File: config.mk
export PLATFORM = ihp-sg13g2
export DESIGN_NAME = alu_sequencer
export DESIGN_NICKNAME = d
export VERILOG_FILES = /design/src/rtl/alu_sequencer.sv
export SDC_FILE = /design/constraint.sdc
export NUM_CORES = 1
export LEC_CHECK = 0
export ABC_AREA = 1
export BUFFER_PORTS_ARGS = -buffer_cell sg13g2_buf_2
export CORE_MARGIN = 22
export CORE_UTILIZATION = 25
export CTS_CLUSTER_DIAMETER = 60
export DETAILED_ROUTE_END_ITERATION = 12
export MAX_ROUTING_LAYER = Metal4
export SETUP_SLACK_MARGIN = 0.05
export SYNTH_ARGS = -nofsm -noshare
export SYNTH_HDL_FRONTEND = slang
export SYNTH_SLANG_ARGS = --single-unit
File: constraint.sdc
create_clock -name clk -period 0.8 [get_ports clk]
set_input_delay 0.04 -clock clk [delete_from_list [all_inputs] [get_ports clk]]
set_output_delay 0.04 -clock clk [all_outputs]
set_load 0.05 [all_outputs]
File: src/rtl/alu_sequencer.sv
// rtl/alu_sequencer.sv - command sequencer driving the accumulator ALU strobes; define SEQ_SPLIT_LOAD_EN for two-phase LOAD
module alu_sequencer (
    input  logic        clk,
    input  logic        rst,
    input  logic        cmd_valid,
    output logic        cmd_ready,
    input  logic [1:0]  cmd_kind,
    input  logic [4:0]  cmd_aluop,
    input  logic [15:0] cmd_data,
    output logic        rsp_valid,
    input  logic        rsp_ready,
    output logic [15:0] rsp_data,
    output logic [4:0]  alu_opcode,
    output logic [15:0] alu_operand,
    output logic        alu_write,
    output logic        alu_writeu,
    output logic        alu_read,
    input  logic [15:0] alu_accout,
    input  logic        alu_flag
);

    typedef enum logic [2:0] {
        S_IDLE,
        S_LOAD_LO,
        S_LOAD_HI,
        S_EXEC,
        S_READ,
        S_TEST,
        S_RESP
    } state_t;

    state_t      state, state_next;
    logic [4:0]  aluop_q;
    logic [15:0] data_q;
    logic [15:0] rsp_data_q;

    always_ff @(posedge clk) begin
        if (rst) begin
            state      <= S_IDLE;
            aluop_q    <= 5'b00000;
            data_q     <= 16'h0000;
            rsp_data_q <= 16'h0000;
        end else begin
            state <= state_next;
            if (state == S_IDLE && cmd_valid) begin
                aluop_q <= cmd_aluop;
                data_q  <= cmd_data;
            end
            // Response is captured in the same cycle the ALU drives accout.
            if (state == S_READ) begin
                rsp_data_q <= alu_accout;
            end else if (state == S_TEST) begin
                rsp_data_q <= {15'h0000, alu_flag};
            end
        end
    end

    assign rsp_data = rsp_data_q;

    always_comb begin
        state_next  = state;
        cmd_ready   = 1'b0;
        rsp_valid   = 1'b0;
        alu_opcode  = 5'b00000;
        alu_operand = 16'h0000;
        alu_write   = 1'b0;
        alu_writeu  = 1'b0;
        alu_read    = 1'b0;
        case (state)
            S_IDLE: begin
                cmd_ready = 1'b1;
                if (cmd_valid) begin
                    case (cmd_kind)
                        2'd0:    state_next = S_LOAD_LO;
                        2'd1:    state_next = S_EXEC;
                        2'd2:    state_next = S_READ;
                        default: state_next = S_TEST;
                    endcase
                end
            end
            S_LOAD_LO: begin
                alu_write = 1'b1;
`ifdef SEQ_SPLIT_LOAD_EN
                alu_operand = {4'h0, data_q[11:0]};
                state_next  = S_LOAD_HI;
`else
                alu_operand = data_q;
                state_next  = S_IDLE;
`endif
            end
`ifdef SEQ_SPLIT_LOAD_EN
            S_LOAD_HI: begin
                alu_writeu  = 1'b1;
                alu_operand = {12'h000, data_q[15:12]};
                state_next  = S_IDLE;
            end
`endif
            S_EXEC: begin
                alu_opcode  = aluop_q;
                alu_operand = data_q;
                state_next  = S_IDLE;
            end
            S_READ: begin
                alu_read   = 1'b1;
                state_next = S_RESP;
            end
            S_TEST: begin
                state_next = S_RESP;
            end
            S_RESP: begin
                rsp_valid = 1'b1;
                if (rsp_ready) begin
                    state_next = S_IDLE;
                end
            end
            default: begin
                state_next = S_IDLE;
            end
        endcase
    end

endmodule

Word-level counts from Yosys, hierarchy flattened
Cells that the tools add are included.

cells by class
  multiply operators = 0
  shift-type cells = 0
  reductions and logical operators = 7
  bitwise operators = 0
  magnitude comparators = 0
  equality and inequality tests = 9
  div/mod/pow operators = 0
  add/subtract/negate cells = 0
  muxes and demuxes = 12

operators by type and width
  cell                  number
  $mux W16              3
  $pmux W3 S3           2
  $eq A3 B3 Y1 const B  3
  $mux W3               2
  $mux W5               1
  $mux W1               4
  $ne A2 B2 Y1 const B  2
  $reduce_or A2 Y1      2
  $eq A3 B1 Y1 const B  1
  $eq A3 B2 Y1 const B  1
  $logic_not A3 Y1      1
  $eq A2 B1 Y1 const B  1
  $eq A2 B2 Y1 const B  1
  $logic_not A2 Y1      1
  $reduce_and A2 Y1     1
  $reduce_bool A2 Y1    1
  $logic_and A1 B1 Y1   1

word-level totals
  memories = 0
  input port bits = 44
  memory bits (writable) = 0
  bits in latches = 0
  output and inout bits = 42
  flip-flop bits (word level) = 40
  memory bits (read-only) = 0
  word-level logic and storage cells = 32

Logic depth before layout (Yosys ltp)
Gate-level depths: netlist (run 1).

  depth in word-level cells = 4
  mapped depth = 6

Least setup slack after synthesis (run 1)
Ideal clock, no wire load.

  path type = reg-to-reg
  start point = register state[2]
  end point = register state[1]
  required time = 681 ps
  setup time = 119 ps
  stages on the path, launching flop included = 4
  setup slack = -353 ps
  buffers on the path = 0
  arrival = 1035 ps
  cells stage by stage = dfrbpq_1 > nor3_1 > a21oi_1 > nor2b_1

between the ends
  longest elaborated chain between the ends = 3

RTL lines
  item                                                                      line  source
  from (decl)                                                               32    state_t state, state_next;
  from (signal assigned)                                                    44    state <= state_next;
  $eq A3 B3 Y1 / $logic_not A3 Y1 (equally long branches)                   69    case (state)
  $reduce_or A2 Y1 (no source line) / $ne A2 B2 Y1 (equally long branches)  --
  $pmux W3 S3 / $reduce_and A2 Y1 (equally long branches)                   --

Several ways; a longest one is shown, not always the timed one.
A chain may end at the register's enable or synchronous reset.

Final worst setup path (run 1)
  start point = register state[0]
  end point = output alu_opcode[0]

between the ends
  longest elaborated chain between the ends = 2

RTL lines
  item          line  source
  $eq A3 B2 Y1  69
  $mux W5       69
  to (decl)     13    output logic [4:0] alu_opcode,

No other way between the ends.

==> metrics.csv, run 1 <==
stage,metric,value,unit
critical_path,Crit. End Element,output pin,
clock_network,Num Clock Sinks,40,
power_and_ir_drop,Net Switching,1.49,mW
power_and_ir_drop,Max VDD drop,7930,uV
timing,final worst-path cycle share,1.18,
routing,DR WL Metal3,3910,um
synthesis,register area share after synthesis,0.576,
timing,post-route minimum period,948,ps
synthesis,Synth cell types,20,
die,# IOs,86,
hold_path,HP Class,primary input to flop,
critical_path,Critical Path End,alu_opcode[0],
critical_path,"critical path, cell by cell","inv_4, nor2_2, nand2_2, buf_8, nor2b_2, buf_8",
synthesis,Yosys reg bits,40,
critical_path,most frequent CP cell,buf_8,
timing,Worst-Margin Slew,195,ps
power_and_ir_drop,sw frac,0.244,
die,initial core utilization,0.258,
critical_path,CP max stage cell,dfrbpq_2,
layout,fraction of layout cells with a size suffix above 1,0.455,
routing,Antenna Violating Nets Remaining,0,
layout,NumNets Final,441,
synthesis,syn avg cell area,16.4,um2
routing,top sig layer,Metal4,
critical_path,Slowest Stage Delay on Critical Path,200,ps
timing,"Slew Viols, Final",0,
timing,max-fanout violation count,0,
timing,achievable frequency,1060,MHz
global_routing,global-route wire length before repair,14300,um
routing,Pre-antenna DRT Iters,4,
placed_design,dpl ws,-77.1,ps
routing,wl on Metal2,5690,um
timing,skew final,8.53,ps
routing,final WL,9860,um
routing,Routed Metal4 length,260,um
critical_path,CP required,760,ps
power_and_ir_drop,internal power,4.62,mW
clock_network,CTS root buf,buf_4,
critical_path,reg2reg path depth,9,
layout,ANT cells,0,
placed_design,IO buf count,84,
global_routing,largest net degree at the start of global routing,9,
clock_network,Clock Pin Slew Worst Setup and Hold Paths,40,ps
die,Die W,161,um
die,DIE AREA,0.0258,mm2
synthesis,"area leader, netlist",dfrbpq_1,
power_and_ir_drop,Pleak,494,nW
routing,Post-route DRC,0,
critical_path,Reg-to-Reg Start,state[0],
routing,DRT iter0 DRCs,47,
clock_network,Clock Latency Late Sink,230,ps
critical_path,Worst R2R End,data_q[0],
timing,Fin. Hold Viols,0,
power_and_ir_drop,pwr dens,997,mW/mm2
clock_network,CTS tree,built,
layout,fin util,0.466,
run_status,outcome,finished with violations,
synthesis,share of the synthesized area in the top cell type,0.576,
clock_network,cts bufs inserted,9,
critical_path,origin of the worst setup path,state[0],
routing,wire length per cell,24.5,um
routing,routed via count,2004,
critical_path,startpoint type of the worst setup path,flop,
global_routing,vias in the first global route,2101,
power_and_ir_drop,logic gate share of total power,0.320,
layout,fin area,0.00614,mm2
critical_path,worst-path fanout max,4,
die,die height,161,um
global_routing,initial antenna violation count,0,
global_routing,GRT Residual Overflow,0,
die,Taps Inserted,0,
placed_design,Post-DP HPWL,7370,um
timing,setup TNS,-6700,ps
critical_path,Worst Path Arrival,910,ps
timing,unrepaired setup endpoints after global routing,yes,
hold_path,Hold Crit Start,rst,
die,Core Area,0.0132,mm2
synthesis,Cells after Synth,208,
run_status,failing checks,setup timing,
die,num rows,30,
global_routing,Global Route Usage Sum,0.0710,
timing,Max-Slew Margin vs Limit,0.922,
timing,hold slack,14.7,ps
synthesis,yosys warns,1,
power_and_ir_drop,clock network power share,0.160,
flow_run,maxcap violations,0,
routing,Vias/cell,4.99,
critical_path,"setup slack, reg-to-reg",-150,ps
clock_network,CTS H-tree depth,3,
timing,"Worst Setup Slack, final",-148,ps
power_and_ir_drop,sequential fraction of design power,0.520,
synthesis,Post-Syn Area,0.00340,mm2
layout,area grow syn2layout,80.4,%
synthesis,ranking of synthesized cells by area,"dfrbpq_1, nor3_1, nor2_1",
placed_design,gpl congestion,0.647,
placed_design,placed instance area,0.00473,mm2
clock_network,CTS Buffer Depth,2,
timing,Setup-failing EPs final,64,
critical_path,critical path type,flop to output pin,
layout by cell type, fill, tap and decap left out, types with 3 or more instances in the layout:
cell type      synthesis  final
buf_2                  2     71
buf_8                  1     42
tiehi                  1     40
dfrbpq_1              40     37
nor2_1                41     35
buf_1                 11     32
nor3_1                43     29
nor2b_2                0     22
a22oi_1               15     15
nor3_2                 0     14
dlygate4sd3_1          0     12
nor2_2                 3      9
buf_4                  0      9
nand2_2                2      5
inv_1                  6      4
inv_4                  0      3
nand2_1                6      3
nand3_1                3      3
nor2b_1               25      3
buf_16                 0      3
dfrbpq_2               0      3
state kept, by name (all words and copies together), names as in the netlist:
name / flops
data_q: 16
rsp_data: 16
aluop_q: 5
state: 3
worst max-delay path, delay by kind of cell (launching register included):
family        cells  cell delay (ps)
simple gates      3              240
buf+inv           3              230
flops             1              200
worst min-delay path by stage:
stage | endpoint | slack, ps | cells after the start
2_1_floorplan | state[0] | 160 | 2
3_3_place_gp | rsp_data[6] | 230 | 3
3_5_place_dp | rsp_data[12] | 230 | 3
4_1_cts | rsp_data[2] | 2 | 3
5_1_grt | data_q[11] | 0.6 | 2
6_report | data_q[11] | 10 | 2
per-stage QoR:
step | power, mW | cells
after floorplan | 4.08 | 247
after global placement | 4.50 | 354
after detailed placement | 4.52 | 354
after CTS | 5.93 | 395
after global routing | 6.37 | 402
final | 6.12 | 402
area by class of cell:
cell class                 instances  area, um2
inverter                           8       61.7
clock buffer                      16        181
fill                             786       7030
tie                               41        298
sequential                        40       1970
multi-input combinational        144       1480
timing repair buffer             153       2150
power groups by stage:
stage          clock, mW  combinational [mW]  sequential [mW]
3_3_place_gp           0                1.30             3.21
5_1_grt             1.10                2.07             3.20
3_5_place_dp           0                1.31             3.21
4_1_cts             1.02                1.72             3.18
6_report           0.979                1.96             3.18
2_1_floorplan          0               0.754             3.33
routing by layer:
layer	global-route usage	up-vias
Metal3	0.0732	64
Metal4	0	0
Metal2	0.139	871
Metal1	-	1069
Metal5	-	-
Yosys cell counts:
cell type / instances
dfrbpq_1: 40
buf_1: 11
tielo: 1
buf_8: 1
buf_2: 2
a21oi_1: 2
inv_2: 2
nand2_2: 2
nor2_2: 3
nor3_1: 43
nor4_1: 1
nor2b_1: 25
nand2b_1: 1
o21ai_1: 2
nand3_1: 3
nor2_1: 41
tiehi: 1
nand2_1: 6
inv_1: 6
a22oi_1: 15
cell families after synthesis:
kind of cell    count (synthesis)  share of synthesized area
flops                          40                      0.576
simple gates                  125                      0.312
other cells                     2                    0.00427
compound gates                 19                     0.0585
buf+inv                        22                     0.0496
timing repair:
action	4_1_cts	5_1_grt
pin swaps	10	16
setup buffers	13	9
hold endpoints to repair	12	0
gates resized for setup	100	29
hold buffers	12	0
endpoints found under the setup margin	60	65
Note: power is estimated with default switching activity, not from simulation.
==> inputs of run 2 (changes only) <==
--- a/config.mk
+++ b/config.mk
@@ -7,11 +7,13 @@
 export LEC_CHECK = 0
 export ABC_AREA = 1
 export BUFFER_PORTS_ARGS = -buffer_cell sg13g2_buf_2
+export CAP_MARGIN = 0
 export CORE_MARGIN = 22
 export CORE_UTILIZATION = 25
 export CTS_CLUSTER_DIAMETER = 60
 export DETAILED_ROUTE_END_ITERATION = 12
 export MAX_ROUTING_LAYER = Metal4
+export RECOVER_POWER = 25
 export SETUP_SLACK_MARGIN = 0.05
 export SYNTH_ARGS = -nofsm -noshare
 export SYNTH_HDL_FRONTEND = slang
==> run 2 against run 1 <==
Compared with the run above: core utilization fell by 0.055 points; combinational power hardly changed; die area stayed put; wire length about the same; the flow still finishes with violations (setup timing); count of clock-buffer cells in the layout unchanged.
==> metrics.csv, run 2 (synthesis results as in run 1) <==
stage,metric,value,unit
power_and_ir_drop,logic gate share of total power,0.319,
layout,fin cells,402,
placed_design,gpl congestion,0.647,
hold_path,HP Class,primary input to flop,
critical_path,worst-path fanout max,4,
global_routing,initial antenna violation count,0,
timing,Setup-failing EPs final,64,
die,Taps Inserted,0,
global_routing,global-route wire length before repair,14300,um
timing,"Worst Setup Slack, final",-148,ps
power_and_ir_drop,sequential fraction of design power,0.520,
critical_path,origin of the worst setup path,state[0],
global_routing,Metal3 GRT Util,0.0732,
routing,Pre-antenna DRT Iters,4,
layout,Filler cells,789,
clock_network,Clock Latency Late Sink,230,ps
timing,post-route minimum period,948,ps
clock_network,cts bufs inserted,9,
routing,final WL,9860,um
clock_network,CTS root buf,buf_4,
routing,Vias/cell,4.94,
power_and_ir_drop,Pleak,493,nW
timing,Max-Slew Margin vs Limit,0.908,
routing,wire length per cell,24.5,um
layout,NumNets Final,441,
timing,Fin. Hold Viols,0,
clock_network,CTS Buffer Depth,2,
layout,fraction of layout cells with a size suffix above 1,0.445,
power_and_ir_drop,internal power,4.62,mW
hold_path,Hold Crit Start,rst,
critical_path,Worst Path Arrival,910,ps
global_routing,GRT busiest layer,Metal2,
clock_network,Clock Pin Slew Worst Setup and Hold Paths,40,ps
flow_run,maxcap violations,0,
power_and_ir_drop,Net Switching,1.49,mW
clock_network,Num Clock Sinks,40,
clock_network,CTS H-tree depth,3,
power_and_ir_drop,clock network power share,0.160,
critical_path,Crit. End Element,output pin,
die,num rows,30,
placed_design,IO buf count,84,
die,DIE AREA,0.0258,mm2
routing,Post-route DRC,0,
placed_design,total placed cells including tap cells,354,
routing,DRT iter0 DRCs,50,
timing,unrepaired setup endpoints after global routing,yes,
critical_path,CP required,760,ps
die,# IOs,86,
timing,skew final,8.51,ps
critical_path,startpoint type of the worst setup path,flop,
die,initial core utilization,0.258,
layout,area grow syn2layout,80.2,%
layout,ANT cells,0,
run_status,failing checks,setup timing,
timing,"Slew Viols, Final",0,
layout,fin util,0.465,
routing,routed via count,1984,
layout,"commonest non-fill, non-tap cell in the layout",buf_2,
run_status,outcome,finished with violations,
power_and_ir_drop,sw frac,0.244,
global_routing,grt Metal4 use,0,
die,Core Area,0.0132,mm2
power_and_ir_drop,pwr dens,997,mW/mm2
global_routing,Global Route Usage Sum,0.0710,
power_and_ir_drop,Max VDD drop,7930,uV
timing,achievable frequency,1060,MHz
die,die height,161,um
critical_path,critical path type,flop to output pin,
critical_path,Reg-to-Reg Start,state[0],
timing,final worst-path cycle share,1.18,
timing,Worst-Margin Slew,232,ps
global_routing,vias in the first global route,2101,
placed_design,Post-DP HPWL,7370,um
global_routing,GRT Residual Overflow,0,
routing,Antenna Violating Nets Remaining,0,
timing,max-fanout violation count,0,
die,Die W,161,um
clock_network,CTS tree,built,
global_routing,largest net degree at the start of global routing,9,
layout,"commonest non-fill, non-tap cells in the layout","buf_2, buf_8, tiehi",
global_routing,Metal2 global-route usage,0.139,
[run 2: critical path, stage by stage (launching register included)]
cell and delay [ps]:
dfrbpq_2 200, inv_4 30, nor2_2 90, nand2_2 90, buf_8 100, nor2b_2 60, buf_8 100
[run 2: cell type report]
| cell class | count | area, um2 | share of cell area |
|---|---|---|---|
| Clock buffer | 16 | 181 | 0.0296 |
| Inverter | 8 | 61.7 | 0.0101 |
| Multi-Input combinational cell | 144 | 1480 | 0.242 |
| Sequential cell | 40 | 1970 | 0.321 |
| Tie cell | 41 | 298 | 0.0485 |
| Timing Repair Buffer | 153 | 2140 | 0.349 |
[run 2: metrics by stage]
step           TNS, ps  setup slack, ps  cell area (um2)  total power, mW  hold WS, ps
2_1_floorplan    -1490            -47.7             3790             4.08          160
3_3_place_gp     -66.3            -13.2             4730             4.50          230
3_5_place_dp     -1170            -77.1             4730             4.52          233
4_1_cts          -6640             -168             5870             5.93         2.27
5_1_grt         -10160             -223             6130             6.37        0.643
6_report         -6680             -148             6130             6.11         14.8
[run 2: path summary, 6_finish.rpt]
path                   endpoint  slack, ps  depth (start not counted)
setup reg to reg      data_q[0]       -150                          9
hold reg to reg       data_q[8]        310                          2
setup / recovery  alu_opcode[0]       -150                          6
hold / removal       data_q[11]         10                          2
[run 2: layer usage]
layer / share of wire / wire length, um
Metal5: 0 / 0
Metal4: 0.033 / 328
Metal3: 0.40 / 3910
Metal2: 0.57 / 5630
[run 2: timing repair]
item | CTS | global route
resized for setup | 100 | 29
setup endpoints to repair | 60 | 65
pin swaps | 10 | 16
setup buffers | 13 | 9
hold endpoints to repair | 12 | 0
hold buffers | 12 | 0
gates cloned | 0 | 0
[run 2: power groups by stage]
stage          Combinational, mW  Sequential [mW]  Clock (mW)
2_1_floorplan              0.754             3.33           0
3_3_place_gp                1.30             3.21           0
3_5_place_dp                1.31             3.21           0
4_1_cts                     1.72             3.18        1.02
5_1_grt                     2.07             3.20        1.10
6_report                    1.95             3.18       0.979
==> inputs of run 3 (changes only) <==
--- a/config.mk
+++ b/config.mk
@@ -7,7 +7,6 @@
 export LEC_CHECK = 0
 export ABC_AREA = 1
 export BUFFER_PORTS_ARGS = -buffer_cell sg13g2_buf_2
-export CAP_MARGIN = 0
 export CORE_MARGIN = 22
 export CORE_UTILIZATION = 25
 export CTS_CLUSTER_DIAMETER = 60
@@ -15,6 +14,7 @@
 export MAX_ROUTING_LAYER = Metal4
 export RECOVER_POWER = 25
 export SETUP_SLACK_MARGIN = 0.05
+export SKIP_LAST_GASP = 1
 export SYNTH_ARGS = -nofsm -noshare
 export SYNTH_HDL_FRONTEND = slang
 export SYNTH_SLANG_ARGS = --single-unit
==> run 3 against run 2 <==
Compared with the run above: the flow still finishes with violations (setup timing); final cell count did not move; via count is 0.20% lower; non-clock buffer count unchanged; core utilization shrank 0.22 points; clock power hardly changed; die area unchanged; wire length about the same; maximum frequency about the same; sequential share of layout area up 0.15 points; total power decreased by 0.25%; critical path type unchanged; critical endpoint unchanged; largest cell class unchanged; largest power group unchanged.
==> metrics.csv, run 3 (synthesis results as in run 1) <==
stage,metric,value,unit
run_status,outcome,finished with violations,
run_status,failing checks,setup timing,
global_routing,largest net degree at the start of global routing,9,
clock_network,CTS H-tree depth,3,
global_routing,grt Metal4 use,0,
timing,final worst-path cycle share,1.18,
layout,NumNets Final,441,
layout,fraction of layout cells with a size suffix above 1,0.433,
placed_design,placed instance area,0.00473,mm2
power_and_ir_drop,sw frac,0.243,
timing,post-route minimum period,948,ps
timing,Worst-Margin Slew,232,ps
layout,"commonest non-fill, non-tap cells in the layout","buf_2, buf_8, tiehi",
clock_network,Clock Latency Late Sink,230,ps
global_routing,Metal3 GRT Util,0.0731,
global_routing,Global Route Usage Sum,0.0709,
global_routing,Metal2 global-route usage,0.139,
global_routing,GRT Residual Overflow,0,
routing,Antenna Violating Nets Remaining,0,
global_routing,vias in the first global route,2102,
clock_network,CTS tree,built,
routing,routed via count,1980,
clock_network,CTS Buffer Depth,2,
clock_network,Num Clock Sinks,40,
power_and_ir_drop,internal power,4.61,mW
timing,skew final,8.51,ps
timing,unrepaired setup endpoints after global routing,yes,
power_and_ir_drop,logic gate share of total power,0.318,
timing,max-fanout violation count,0,
timing,achievable frequency,1060,MHz
die,die height,161,um
power_and_ir_drop,pwr dens,1000,mW/mm2
die,# IOs,86,
layout,"commonest non-fill, non-tap cell in the layout",buf_2,
clock_network,CTS root buf,buf_4,
timing,"Slew Viols, Final",0,
power_and_ir_drop,sequential fraction of design power,0.522,
die,Taps Inserted,0,
power_and_ir_drop,Pleak,494,nW
power_and_ir_drop,Max VDD drop,7930,uV
die,Die W,161,um
global_routing,initial antenna violation count,0,
critical_path,startpoint type of the worst setup path,flop,
routing,Post-route DRC,0,
die,num rows,30,
placed_design,IO buf count,84,
routing,wire length per cell,24.5,um
timing,"Worst Setup Slack, final",-148,ps
placed_design,Post-DP HPWL,7370,um
timing,Max-Slew Margin vs Limit,0.908,
placed_design,gpl congestion,0.647,
clock_network,cts bufs inserted,9,
global_routing,global-route wire length before repair,14300,um
layout,ANT cells,0,
die,Core Area,0.0132,mm2
power_and_ir_drop,Net Switching,1.48,mW
critical_path,CP required,760,ps
critical_path,Crit. End Element,output pin,
timing,Fin. Hold Viols,0,
routing,Pre-antenna DRT Iters,4,
critical_path,Worst Path Arrival,910,ps
global_routing,GRT busiest layer,Metal2,
timing,Setup-failing EPs final,64,
routing,DRT iter0 DRCs,51,
critical_path,critical path type,flop to output pin,
die,DIE AREA,0.0258,mm2
clock_network,Clock Pin Slew Worst Setup and Hold Paths,40,ps
routing,final WL,9850,um
routing,Vias/cell,4.93,
layout,fin area,0.00610,mm2
hold_path,HP Class,primary input to flop,
die,initial core utilization,0.258,
critical_path,worst-path fanout max,4,
layout,area grow syn2layout,79.4,%
power_and_ir_drop,clock network power share,0.160,
timing,setup TNS,-6730,ps
flow_run,maxcap violations,0,
==> run 3: what timing repair did <==
action / in CTS / in global routing
setup buffers: 13 / 9
hold endpoints to repair: 12 / 0
gates cloned: 0 / 0
endpoints found under the setup margin: 60 / 65
hold buffers: 12 / 0
gates resized for setup: 98 / 25
pin swaps: 8 / 18
==> run 3: power groups by stage <==
stage	sequential, mW	combinational, mW	clock [mW]
floorplan	3.33	0.754	0
finish	3.18	1.94	0.979
detailed placement	3.21	1.31	0
global route	3.20	2.05	1.10
CTS	3.18	1.72	1.02
global placement	3.21	1.30	0
==> run 3: worst max-delay path, stage by stage (launching register included) <==
cell	delay (ps)
dfrbpq_2	200
inv_4	30
nor2_2	90
nand2_2	90
buf_8	100
nor2b_2	60
buf_8	100
==> run 3: layout make-up <==
cell class                      count  area, um2
Clock buffer                       16        181
Multi-Input combinational cell    144       1460
Timing Repair Buffer              153       2140
Sequential cell                    40       1970
Fill cell                         794       7070
Inverter                            8       61.7
Tie cell                           41        298
==> run 3: final timing paths <==
check	from	end	slack [ps]	cells past startpoint
hold reg to reg	data_q[7]	data_q[7]	310	2
setup reg to reg	state[0]	data_q[0]	-150	9
hold / removal	rst	data_q[11]	20	2
setup / recovery	state[0]	alu_opcode[0]	-150	6
==> run 3: routing by layer <==
metal,wire (um),vias up
Metal1,-,1069
Metal2,5650,863
Metal3,3900,48
Metal4,301,0
Metal5,0,-
==> run 3: through the flow <==
step	power [mW]	hold WS [ps]	setup slack, ps	cells	util
after floorplan	4.08	160	-47.7	247	-
after global placement	4.50	230	-13.2	354	0.359
after CTS	5.92	2.27	-168	395	0.445
after detailed placement	4.52	233	-77.1	354	0.359
after global routing	6.35	0.643	-223	402	0.463
final	6.10	15.2	-148	402	0.463
